**config.mk**
```make
export PLATFORM = asap7
export DESIGN_NAME = serial_add_ctrl
export DESIGN_NICKNAME = d
export VERILOG_FILES = /design/src/rtl/serial_add_ctrl.sv
export SDC_FILE = /design/constraint.sdc
export NUM_CORES = 1
export LEC_CHECK = 0
export ABC_AREA = 1
export BUFFER_PORTS_ARGS = -buffer_cell BUFx2_ASAP7_75t_R
export CAP_MARGIN = 20
export CORE_ASPECT_RATIO = 1.4
export CORE_UTILIZATION = 35
export CORNER = TC
export DETAILED_ROUTE_END_ITERATION = 10
export MAX_ROUTING_LAYER = M5
export PLACE_DENSITY = 0.61
export SLEW_MARGIN = 20
export SYNTH_ARGS = -nofsm -noshare
export SYNTH_HDL_FRONTEND = slang
export SYNTH_SLANG_ARGS = --single-unit
```
**constraint.sdc**
```tcl
# times in ps, capacitances in fF
create_clock -name clk -period 260 [get_ports clk]
set_clock_uncertainty 10 [all_clocks]
set_input_delay 26 -clock clk [delete_from_list [all_inputs] [get_ports clk]]
set_output_delay 26 -clock clk [all_outputs]
set_load 1 [all_outputs]
```
**src/rtl/serial_add_ctrl.sv**
```systemverilog
// serial_add_ctrl: bit-serial adder that runs one full_adder cell over WIDTH-bit operands, LSB first.
module full_adder (
  input  logic a,
  input  logic b,
  input  logic cin,
  output logic sum,
  output logic c
);
  assign sum = a ^ b ^ cin;
  assign c = (a & b) | (cin & (a ^ b));
endmodule

module serial_add_ctrl #(
  parameter int WIDTH = 8
) (
  input  logic             clk,
  input  logic             rst_n,
  input  logic             start,
  input  logic [WIDTH-1:0] a,
  input  logic [WIDTH-1:0] b,
  input  logic             cin,
  output logic             busy,
  output logic             done,
  output logic [WIDTH-1:0] sum,
  output logic             cout
);
  localparam int CW = $clog2(WIDTH) + 1;
  typedef enum logic [1:0] {IDLE, RUN, DONE} state_t;
  state_t state_q, state_d;
  logic [WIDTH-1:0] a_q, a_d, b_q, b_d, ps_q, ps_d, sum_q, sum_d, ps_next;
  logic [CW-1:0] cnt_q, cnt_d;
  logic c_q, c_d, cout_q, cout_d, busy_q, busy_d, done_q, done_d;
  logic fa_s, fa_c, run, load, last;
  full_adder u_fa (.a(a_q[0]), .b(b_q[0]), .cin(c_q), .sum(fa_s), .c(fa_c));
  assign run = state_q == RUN;
  assign load = !run && start;
  assign last = cnt_q == CW'(WIDTH - 1);
  // adder bit enters at the MSB so the LSB-first stream lands in place after WIDTH shifts
  assign ps_next = (ps_q >> 1) | (WIDTH'(fa_s) << (WIDTH - 1));
  always_comb begin
    state_d = load ? RUN : run ? (last ? DONE : RUN) : IDLE;
    a_d = load ? a : run ? a_q >> 1 : a_q;
    b_d = load ? b : run ? b_q >> 1 : b_q;
    ps_d = load ? '0 : run ? ps_next : ps_q;
    c_d = load ? cin : run ? fa_c : c_q;
    cnt_d = load ? '0 : run ? cnt_q + CW'(1) : cnt_q;
    sum_d = (run && last) ? ps_next : sum_q;
    cout_d = (run && last) ? fa_c : cout_q;
    busy_d = state_d == RUN;
    done_d = state_d == DONE;
  end
  always_ff @(posedge clk or negedge rst_n) begin
    if (!rst_n) begin
      state_q <= IDLE;
      a_q <= '0;
      b_q <= '0;
      ps_q <= '0;
      c_q <= 1'b0;
      cnt_q <= '0;
      sum_q <= '0;
      cout_q <= 1'b0;
      busy_q <= 1'b0;
      done_q <= 1'b0;
    end else begin
      state_q <= state_d;
      a_q <= a_d;
      b_q <= b_d;
      ps_q <= ps_d;
      c_q <= c_d;
      cnt_q <= cnt_d;
      sum_q <= sum_d;
      cout_q <= cout_d;
      busy_q <= busy_d;
      done_q <= done_d;
    end
  end
  assign busy = busy_q;
  assign done = done_q;
  assign sum = sum_q;
  assign cout = cout_q;
endmodule

```
Word level (Yosys, flattened, before mapping)
Index checks and enable logic that the tools add are counted.

Flip-flop bits (word level): 42. Input bits: 20.

Bitwise operators: 6. Reductions and logical operators: 4. Mux-type cells: 13. Add/subtract/negate cells: 1. Equality and inequality tests: 4.

Operator list (number): $mux 8 (6); $mux 4 (2); $or 7x8->8 (1); $mux 2 (3); $add 4x1->4 const B (1); $eq 2x1->1 const B (2); $eq 4x3->1 const B (1); $and 1x1->1 (2); $eq 2x2->1 const B (1); $logic_and 1x1->1 (2); $mux 1 (2); $reduce_bool 2->1 (1); $xor 1x1->1 (2); $logic_not 1->1 (1); $or 1x1->1 (1).

Depth between registers and ports, before layout
Gate-level depths: netlist of the first run.

Word-level depth: 5. Gate-level depth with buffers: 6. Mapped depth without buffers: 5.

By module
From an unflattened synthesis of the first run, not the netlist that was laid out.

Cells, all modules: 197. Area total of the unflattened synthesis: 31.274 um^2.

By module, submodules not included: serial_add_ctrl (area each 30.924 um^2, times used 1, cells an instance 194); full_adder (area each 0.350 um^2, times used 1, cells an instance 3).

Worst setup path before layout of the first run
Ideal clock, no wire load.

Kind: reg2reg. Start: register, netlist name done. End: register a_q[0]. Arrival: 205.2 ps. Library setup time: 26.8 ps. Data required time: 223.2 ps. Path buffers: 1. Path slack: 18.0 ps. Cell stages (with the launch flop): 7. Period minus slack after synthesis: 242.0 ps. Cells stage by stage: DFFASRHQNx1 -> INVx4 -> NOR2x2 -> NOR2x2 -> BUFx12f -> NAND2x2 -> NAND3x2.

RTL lines: end signal, assigned (RTL line 55) `a_q <= '0;`; end signal, assigned (RTL line 66) `a_q <= a_d;`; end, declared (RTL line 30) `logic [WIDTH-1:0] a_q, a_d, b_q, b_d, ps_q, ps_d, sum_q, sum_d, ps_next;`.

==> report_table.html, run 1 <==
<table>
<tr><th>Metric</th><th>Value</th></tr>
<tr><th colspan="2">Logic synthesis</th></tr>
<tr><td>Fraction of registers with async set/reset</td><td>100%</td></tr>
<tr><td>Netlist cell types</td><td>25</td></tr>
<tr><td>Area of the mapped netlist</td><td>between 30 and 40 sq um</td></tr>
<tr><td>Part of the Yosys area used for sequential elements</td><td>a little under half</td></tr>
<tr><td>XOR/XNOR share of the synthesized area</td><td>0%</td></tr>
<tr><td>Largest family of logic cells by synthesized area</td><td>simple AND/OR/NAND/NOR gates</td></tr>
<tr><td>Adder-cell share of the synthesized area</td><td>less than 1%</td></tr>
<tr><td>Post-synthesis compound-gate area fraction</td><td>roughly an eighth</td></tr>
<tr><td>Top_reg_cell synth</td><td>DFFASRHQNx1_ASAP7_75t_R</td></tr>
<tr><td>Count of warnings emitted by yosys</td><td>1</td></tr>
<tr><td>Simple-Gate Fraction of Synth Area</td><td>between 30% and 40%</td></tr>
<tr><td>Number of storage elements in the synthesis netlist</td><td>39</td></tr>
<tr><td>Synthesized instance count</td><td>~190</td></tr>
<tr><td>Per-instance average area after synthesis</td><td>about 0.16 sq um</td></tr>
<tr><th colspan="2">CTS</th></tr>
<tr><td>Sinks on the clock net</td><td>39</td></tr>
<tr><td>Deepest level of the CTS H-tree</td><td>2</td></tr>
<tr><td>Setup Buffers After CTS</td><td>0</td></tr>
<tr><td>TritonCTS buffer count</td><td>5</td></tr>
<tr><td>Clock edge transition at the registers on the reported setup and hold paths</td><td>about 24 ps</td></tr>
<tr><td>Cells resized by post-CTS repair</td><td>0</td></tr>
<tr><td>Later-pin clock latency in the skew report</td><td>about 56 ps</td></tr>
<tr><td>CTS tree</td><td>built</td></tr>
<tr><td>Root Driver</td><td>BUFx4_ASAP7_75t_R</td></tr>
<tr><td>Number of buffers between clock root and the deepest sink</td><td>2</td></tr>
<tr><th colspan="2">GRT</th></tr>
<tr><td>Leftover overflow at the end of global routing</td><td>0</td></tr>
<tr><td>Maximum number of pins on one net before global-route repair</td><td>40</td></tr>
<tr><td>First-pass GRT wire length</td><td>~900 um</td></tr>
<tr><td>Number of global-route vias before repair</td><td>2,070</td></tr>
<tr><td>Global-route usage over all layers</td><td>6.79%</td></tr>
<tr><th colspan="2">Timing</th></tr>
<tr><td>Clock period minus final worst setup slack</td><td>roughly 240 ps</td></tr>
<tr><td>Unrepaired setup endpoints after global routing</td><td>false</td></tr>
<tr><td>Worst Max-Slew Pin Slew</td><td>roughly 170 ps</td></tr>
<tr><td>Pins Over Slew Limit</td><td>0</td></tr>
<tr><td>Achievable Freq</td><td>about 4.2 GHz</td></tr>
<tr><td>Setup TNS</td><td>0 ps</td></tr>
<tr><td>Worst slew margin relative to its limit</td><td>~47%</td></tr>
<tr><td>Final hold violation count</td><td>0</td></tr>
<tr><td>Final critical-path share of the clock period</td><td>~93%</td></tr>
<tr><td>Setup-failing EPs final</td><td>0</td></tr>
<tr><th colspan="2">Place</th></tr>
<tr><td>HPWL after detailed placement</td><td>between 300 and 400 um</td></tr>
<tr><td>Final estimated routing congestion in global placement</td><td>0.525</td></tr>
<tr><td>Post-DP Area</td><td>between 30 and 40 sq um</td></tr>
<tr><td>Port Buffer Count</td><td>30</td></tr>
<tr><th colspan="2">Floorplan</th></tr>
<tr><td>DIE AREA</td><td>~130 sq um</td></tr>
<tr><td>Rows</td><td>just over 40</td></tr>
<tr><td>IO Count</td><td>31</td></tr>
<tr><td>Overall die width</td><td>10.0 um</td></tr>
<tr><td>Initial standard-cell utilization of the core</td><td>~36%</td></tr>
<tr><td>Die H</td><td>around 13 um</td></tr>
<tr><td>CORE AREA</td><td>approximately 90 sq um</td></tr>
<tr><th colspan="2">Status</th></tr>
<tr><td>Result of the run</td><td>finished, final reports clean</td></tr>
<tr><th colspan="2">Final layout</th></tr>
<tr><td>Commonest cells after routing, fill and taps aside</td><td>BUFx2_ASAP7_75t_R (67), DFFASRHQNx1_ASAP7_75t_R (39), TIEHIx1_ASAP7_75t_R (39), NAND2x1_ASAP7_75t_R (37), INVx1_ASAP7_75t_R (36)</td></tr>
<tr><td>Fraction of layout cells with a size suffix above 1</td><td>38.7%</td></tr>
<tr><td>Most common library cell in the layout ignoring fill and taps</td><td>BUFx2_ASAP7_75t_R</td></tr>
<tr><td>Multi-input gate area in the final layout</td><td>between 10 and 15 sq um</td></tr>
<tr><td>Synth-to-Final Area Change</td><td>31.2%</td></tr>
<tr><td>Area occupied by registers</td><td>14.8 sq um</td></tr>
<tr><td>Fill cell count</td><td>slightly below 500</td></tr>
<tr><td>Final Net Count</td><td>between 300 and 400</td></tr>
<tr><td>Antenna diode count</td><td>0</td></tr>
<tr><td>Final cell area excluding filler cells</td><td>between 40 and 50 sq um</td></tr>
<tr><th colspan="2">Min path</th></tr>
<tr><td>Worst min-delay path category</td><td>in -&gt; async</td></tr>
<tr><th colspan="2">Power and ir drop</th></tr>
<tr><td>Relative contribution of the clock network to total power</td><td>14.0%</td></tr>
<tr><td>Sequential share of power</td><td>roughly a third</td></tr>
<tr><td>Max rail drop VDD</td><td>roughly 0.0043 V</td></tr>
<tr><td>Power density normalized to cell area</td><td>~20,000 nW/um^2</td></tr>
<tr><td>Internal power</td><td>between 0.4 and 0.5 mW</td></tr>
<tr><td>Leakage</td><td>between 20 and 30 nW</td></tr>
<tr><td>Sw Ratio</td><td>about 42%</td></tr>
<tr><td>Comb power frac</td><td>50.6%</td></tr>
<tr><td>Switching power summed over all nets</td><td>between 0.3 and 0.4 mW</td></tr>
<tr><th colspan="2">Worst setup path</th></tr>
<tr><td>Worst Path Arrival</td><td>roughly 270 ps</td></tr>
<tr><td>Required time at the endpoint of the critical path</td><td>287 ps</td></tr>
<tr><td>Category of the critical setup timing path</td><td>reg -&gt; reg</td></tr>
<tr><td>Crit start category</td><td>register</td></tr>
<tr><td>Crit-path max FO</td><td>11</td></tr>
<tr><td>Type of destination of the critical path</td><td>register</td></tr>
<tr><th colspan="2">Routing</th></tr>
<tr><td>M2 routed wirelength after detailed routing</td><td>roughly 180 um</td></tr>
<tr><td>Highest metal layer with signal wires</td><td>M5</td></tr>
<tr><td>Vias per inst</td><td>slightly below 5</td></tr>
<tr><td>DRC violation total after the first TritonRoute iteration</td><td>20</td></tr>
<tr><td>Total via count in the routed design</td><td>roughly 1,900</td></tr>
<tr><td>Pre-antenna DRT Iters</td><td>2</td></tr>
<tr><td>Remaining antenna violation count</td><td>0</td></tr>
<tr><td>Routed wl M4</td><td>27 um</td></tr>
<tr><td>Final wirelength</td><td>486 um</td></tr>
<tr><td>Final routed DRC violation total</td><td>0</td></tr>
<tr><td>Routed wirelength normalized by instance count</td><td>between 1 and 1.5 um</td></tr>
<tr><td>WL M3</td><td>between 200 and 300 um</td></tr>
<tr><th colspan="2">Job</th></tr>
<tr><td>Reported max-cap violation count</td><td>0</td></tr>
</table>
[through the flow]
stage               worst slack (ps)  hold WS (ps)  power (mW)  utilization, %  std cells
finish                          19.3          4.75       0.825            46.9        387
CTS                             17.4          4.85       0.836            46.9        387
detailed placement              15.8          39.3       0.711            43.0        343
global route                    11.6          4.00       0.866            46.9        387
floorplan                       18.0         -5.16       0.647               -        230
global placement                19.8          39.7       0.708            43.0        343
[timing repair]
item                                   4_1_cts  5_1_grt
endpoints found under the hold margin       57        0
setup endpoints to repair                    0        0
hold buffers                                36        0
[cells by family after synthesis]
| logic type | count (synthesis) |
|---|---|
| compound gates | 32 |
| simple gates | 74 |
| fa+ha+maj | 1 |
| buf+inv | 45 |
| flops | 39 |
| other cells | 1 |
[metal layers]
layer,GRT usage (%),vias up
M1,-,764
M2,10.4,1045
M3,11.4,59
M4,1.56,18
M5,1.80,0
M6,-,0
M7,-,-
[final timing paths]
path,startpoint,to,slack [ps],depth (start not counted)
setup / recovery,done,b_q[0],19,6
hold / removal,rst_n,sum[1],5,2
setup reg to reg,done,b_q[0],19,6
hold reg to reg,ps_q[2],sum[1],45,1
max in group asynchronous,rst_n,cnt_q[0],202,2
min in group clk,start,cnt_q[1],5,4
[power groups by stage]
stage	Clock, mW	Combinational, mW	Sequential, mW
2_1_floorplan	0	0.354	0.293
3_3_place_gp	0	0.412	0.296
3_5_place_dp	0	0.414	0.297
4_1_cts	0.120	0.424	0.292
5_1_grt	0.124	0.446	0.296
6_report	0.116	0.418	0.291
[sequential cells by signal, indices dropped and copies added (netlist names)]
register  flops
a_q           8
b_q           8
sum           8
ps_q          7
cnt_q         4
c_q           1
cout          1
done          1
state_q       1
[cells in the mapped netlist, types with 2 or more instances]
| library cell | n | area share [%] |
|---|---|---|
| INVx1_ASAP7_75t_R | 36 | 5.0 |
| NAND3x1_ASAP7_75t_R | 7 | 3.6 |
| BUFx2_ASAP7_75t_R | 2 | 0.46 |
| NAND2x1_ASAP7_75t_R | 37 | 10 |
| NAND2x2_ASAP7_75t_R | 11 | 5.1 |
| OAI21x1_ASAP7_75t_R | 20 | 7.4 |
| AO22x2_ASAP7_75t_R | 9 | 4.2 |
| DFFASRHQNx1_ASAP7_75t_R | 39 | 47 |
| BUFx3_ASAP7_75t_R | 2 | 0.56 |
| NOR2x2_ASAP7_75t_R | 2 | 0.93 |
| NAND3x2_ASAP7_75t_R | 10 | 9.3 |
| NOR2x1_ASAP7_75t_R | 3 | 0.83 |
| BUFx4f_ASAP7_75t_R | 2 | 0.74 |
[critical path, cell delays in order, from the launching register on]
cell and delay [ps]:
DFFASRHQNx1_ASAP7_75t_R 80, INVx4_ASAP7_75t_R 18, NOR2x2_ASAP7_75t_R 18, NOR2x2_ASAP7_75t_R 32
BUFx6f_ASAP7_75t_R 33, NAND2x1_ASAP7_75t_R 14, NAND3x1_ASAP7_75t_R 16
[cell type report]
cell class / count / area share [%]
clock buffers: 7 / 1.91
clock inverters: 1 / 0.212
inverters: 38 / 4.21
multi-input cells: 107 / 34.1
flip-flops and latches: 39 / 35.8
well taps: 82 / 5.80
tie cells: 39 / 4.14
repair buffers: 74 / 13.8
Power figures use the tool's default switching activity.
==> inputs of run 2 (changes only) <==
PLACE_DENSITY = 0.62   (was 0.61)
clock period = 205 ps   (was 260 ps; I/O delays follow)
==> run 2 against run 1 <==
The flow now finishes with violations (negative setup slack). Utilization rose by 6.0 points. Highest routed layer unchanged. Critical path depth is the same. Clock power is 29% higher. Hold slack got worse by 2.5 ps. Largest power group unchanged. Global-route usage is 0.20 points higher. Design area grew 13%. Setup slack got worse by 36 ps. Power increased by 51%. Sequential cell count stayed put. First-iteration DRC count rose by 50%. Combinational power up 74%. Routed wire length up 9.9%.
==> report_table.html, run 2 (synthesized netlist as in run 1, its figures left out) <==
<table>
<tr><th>Metric</th><th>Value</th></tr>
<tr><th colspan="2">Worst setup path</th></tr>
<tr><td>Worst Path Arrival</td><td>approximately 250 ps</td></tr>
<tr><td>Top cell family by delay on the critical path</td><td>flip-flops</td></tr>
<tr><td>Required time at the endpoint of the critical path</td><td>about 230 ps</td></tr>
<tr><td>Master of the slowest instance on the critical path</td><td>DFFASRHQNx1_ASAP7_75t_R</td></tr>
<tr><td>Critical-path cell list</td><td>INVx4, NOR2x2, NOR2x2, BUFx12f, NAND2x2, NAND3x2</td></tr>
<tr><td>Maximum single-stage delay on the critical path</td><td>between 70 and 80 ps</td></tr>
<tr><td>Type of destination of the critical path</td><td>register</td></tr>
<tr><td>Library cell appearing most often on the critical path</td><td>NOR2x2_ASAP7_75t_R</td></tr>
<tr><td>Category of the critical setup timing path</td><td>reg -&gt; reg</td></tr>
<tr><td>CP Buf/Inv Count</td><td>2</td></tr>
<tr><td>Crit start category</td><td>register</td></tr>
<tr><td>Crit-path max FO</td><td>9</td></tr>
<tr><th colspan="2">Routing</th></tr>
<tr><td>Routed wirelength normalized by instance count</td><td>approximately 1.3 um</td></tr>
<tr><td>DRC violation total after the first TritonRoute iteration</td><td>30</td></tr>
<tr><td>Final wirelength</td><td>~530 um</td></tr>
<tr><td>Total via count in the routed design</td><td>about 2,100</td></tr>
<tr><td>Pre-antenna DRT Iters</td><td>2</td></tr>
<tr><td>Remaining antenna violation count</td><td>0</td></tr>
<tr><td>Vias per inst</td><td>just under 5</td></tr>
<tr><td>Final routed DRC violation total</td><td>0</td></tr>
<tr><th colspan="2">Timing</th></tr>
<tr><td>Worst Slack Setup Final</td><td>-16.3 ps</td></tr>
<tr><td>Final hold violation count</td><td>0</td></tr>
<tr><td>Pins Over Slew Limit</td><td>0</td></tr>
<tr><td>Worst slew margin relative to its limit</td><td>roughly 78%</td></tr>
<tr><td>Setup-failing EPs final</td><td>39</td></tr>
<tr><td>Final critical-path share of the clock period</td><td>108%</td></tr>
<tr><td>Final Hold Slack</td><td>approximately 2.2 ps</td></tr>
<tr><td>Setup TNS</td><td>-415 ps</td></tr>
<tr><td>Achievable Freq</td><td>about 4.5 GHz</td></tr>
<tr><td>Worst Max-Slew Pin Slew</td><td>between 70 and 80 ps</td></tr>
<tr><td>Clock period minus final worst setup slack</td><td>221 ps</td></tr>
<tr><td>Unrepaired setup endpoints after global routing</td><td>true</td></tr>
<tr><th colspan="2">Final layout</th></tr>
<tr><td>Commonest cells after routing, fill and taps aside</td><td>BUFx2_ASAP7_75t_R (67), DFFASRHQNx1_ASAP7_75t_R (39), TIEHIx1_ASAP7_75t_R (39), INVx1_ASAP7_75t_R (34), NAND2x2_ASAP7_75t_R (26)</td></tr>
<tr><td>Fill cell count</td><td>~460</td></tr>
<tr><td>Share of the core filled with cells</td><td>a little over half</td></tr>
<tr><td>Fraction of layout cells with a size suffix above 1</td><td>~50%</td></tr>
<tr><td>Synth-to-Final Area Change</td><td>47.8%</td></tr>
<tr><td>Antenna diode count</td><td>0</td></tr>
<tr><td>Final Net Count</td><td>roughly 350</td></tr>
<tr><td>Most common library cell in the layout ignoring fill and taps</td><td>BUFx2_ASAP7_75t_R</td></tr>
<tr><th colspan="2">CTS</th></tr>
<tr><td>Sinks on the clock net</td><td>39</td></tr>
<tr><td>Clock edge transition at the registers on the reported setup and hold paths</td><td>roughly 25 ps</td></tr>
<tr><td>Number of buffers between clock root and the deepest sink</td><td>2</td></tr>
<tr><td>Deepest level of the CTS H-tree</td><td>2</td></tr>
<tr><td>Root Driver</td><td>BUFx4_ASAP7_75t_R</td></tr>
<tr><td>Later-pin clock latency in the skew report</td><td>56 ps</td></tr>
<tr><td>CTS tree</td><td>built</td></tr>
<tr><td>TritonCTS buffer count</td><td>5</td></tr>
<tr><th colspan="2">Floorplan</th></tr>
<tr><td>CORE AREA</td><td>87.9 sq um</td></tr>
<tr><td>DIE AREA</td><td>between 100 and 150 sq um</td></tr>
<tr><td>Overall die width</td><td>between 10 and 15 um</td></tr>
<tr><td>Initial standard-cell utilization of the core</td><td>a little over a third</td></tr>
<tr><td>Die H</td><td>around 13 um</td></tr>
<tr><td>Rows</td><td>41</td></tr>
<tr><td>IO Count</td><td>31</td></tr>
<tr><th colspan="2">Power and ir drop</th></tr>
<tr><td>Final Total Pwr</td><td>between 1 and 1.5 mW</td></tr>
<tr><td>Leakage</td><td>around 34 nW</td></tr>
<tr><td>Max rail drop VDD</td><td>about 0.0069 V</td></tr>
<tr><td>Power density normalized to cell area</td><td>between 20,000 and 30,000 nW/um^2</td></tr>
<tr><th colspan="2">GRT</th></tr>
<tr><td>First-pass GRT wire length</td><td>~940 um</td></tr>
<tr><td>Leftover overflow at the end of global routing</td><td>0</td></tr>
<tr><td>Global-route usage over all layers</td><td>6.99%</td></tr>
<tr><td>Number of global-route vias before repair</td><td>around 2,200</td></tr>
<tr><td>Maximum number of pins on one net before global-route repair</td><td>31</td></tr>
<tr><th colspan="2">Place</th></tr>
<tr><td>Port Buffer Count</td><td>30</td></tr>
<tr><td>Final estimated routing congestion in global placement</td><td>0.558</td></tr>
<tr><td>HPWL after detailed placement</td><td>about 370 um</td></tr>
<tr><th colspan="2">Status</th></tr>
<tr><td>Violated checks</td><td>negative setup slack</td></tr>
<tr><td>Result of the run</td><td>complete, but fails checks</td></tr>
<tr><th colspan="2">Min path</th></tr>
<tr><td>Worst min-delay path category</td><td>in -&gt; reg</td></tr>
<tr><th colspan="2">Job</th></tr>
<tr><td>Reported max-cap violation count</td><td>0</td></tr>
</table>
## run 2: worst paths after layout
path                       startpoint        to  slack (ps)  cells past startpoint
max in group asynchronous       rst_n    a_q[6]         148                      5
hold / removal                  start  cnt_q[1]           2                      4
min in group asynchronous       rst_n      cout          11                      5
hold reg to reg               ps_q[1]    sum[0]          43                      1
setup / recovery                 done    a_q[2]         -16                      6
setup reg to reg                 done    a_q[2]         -16                      6
## run 2: metrics by stage
step / setup slack, ps / cells / area (sq um)
2_1_floorplan: -33.6 / 230 / 33.3
3_5_place_dp: -20.1 / 357 / 39.4
4_1_cts: -16.6 / 413 / 45.6
5_1_grt: -20.9 / 415 / 46.5
3_3_place_gp: -19.2 / 357 / 39.4
6_report: -16.3 / 415 / 46.5
## run 2: final cells by class
cell class / count / area (sq um) / share of cell area, %
tap: 82 / 2.39 / 5.14
clock inverter: 2 / 0.175 / 0.376
sequential: 39 / 14.8 / 31.8
timing repair buffer: 99 / 9.03 / 19.4
clock buffer: 6 / 0.714 / 1.54
multi-input combinational: 110 / 15.9 / 34.3
inverter: 38 / 1.76 / 3.79
tie: 39 / 1.71 / 3.67
## run 2: power breakdown
| group | switching (mW) | internal, mW | leakage [nW] |
|---|---|---|---|
| logic | 0.383 | 0.345 | 27.0 |
| registers | 0.0509 | 0.318 | 6.19 |
| clock network | 0.0800 | 0.0697 | 1.11 |
| total | 0.514 | 0.733 | 34.3 |
## run 2: metal layers
metal / track usage [%] / up-vias / wire [um]
M6: - / 0 / 0
M1: - / 821 / -
M4: 1.68 / 16 / 32
M5: 1.46 / 0 / 14
M7: - / - / 0
M2: 11.1 / 1142 / 196
M3: 11.7 / 71 / 292
## run 2: timing repair
item | CTS | global route
hold buffers | 39 | 0
setup buffers | 5 | 0
pin swaps | 15 | 5
resized for setup | 35 | 9
gates cloned | 4 | 2
endpoints found under the setup margin | 40 | 41
hold endpoints to repair | 57 | 0
## run 2: worst min-delay path, delay by kind of cell
kind | cells | cell delay, ps
compound gates | 1 | 10
simple gates | 1 | 14
buf+inv | 2 | 38
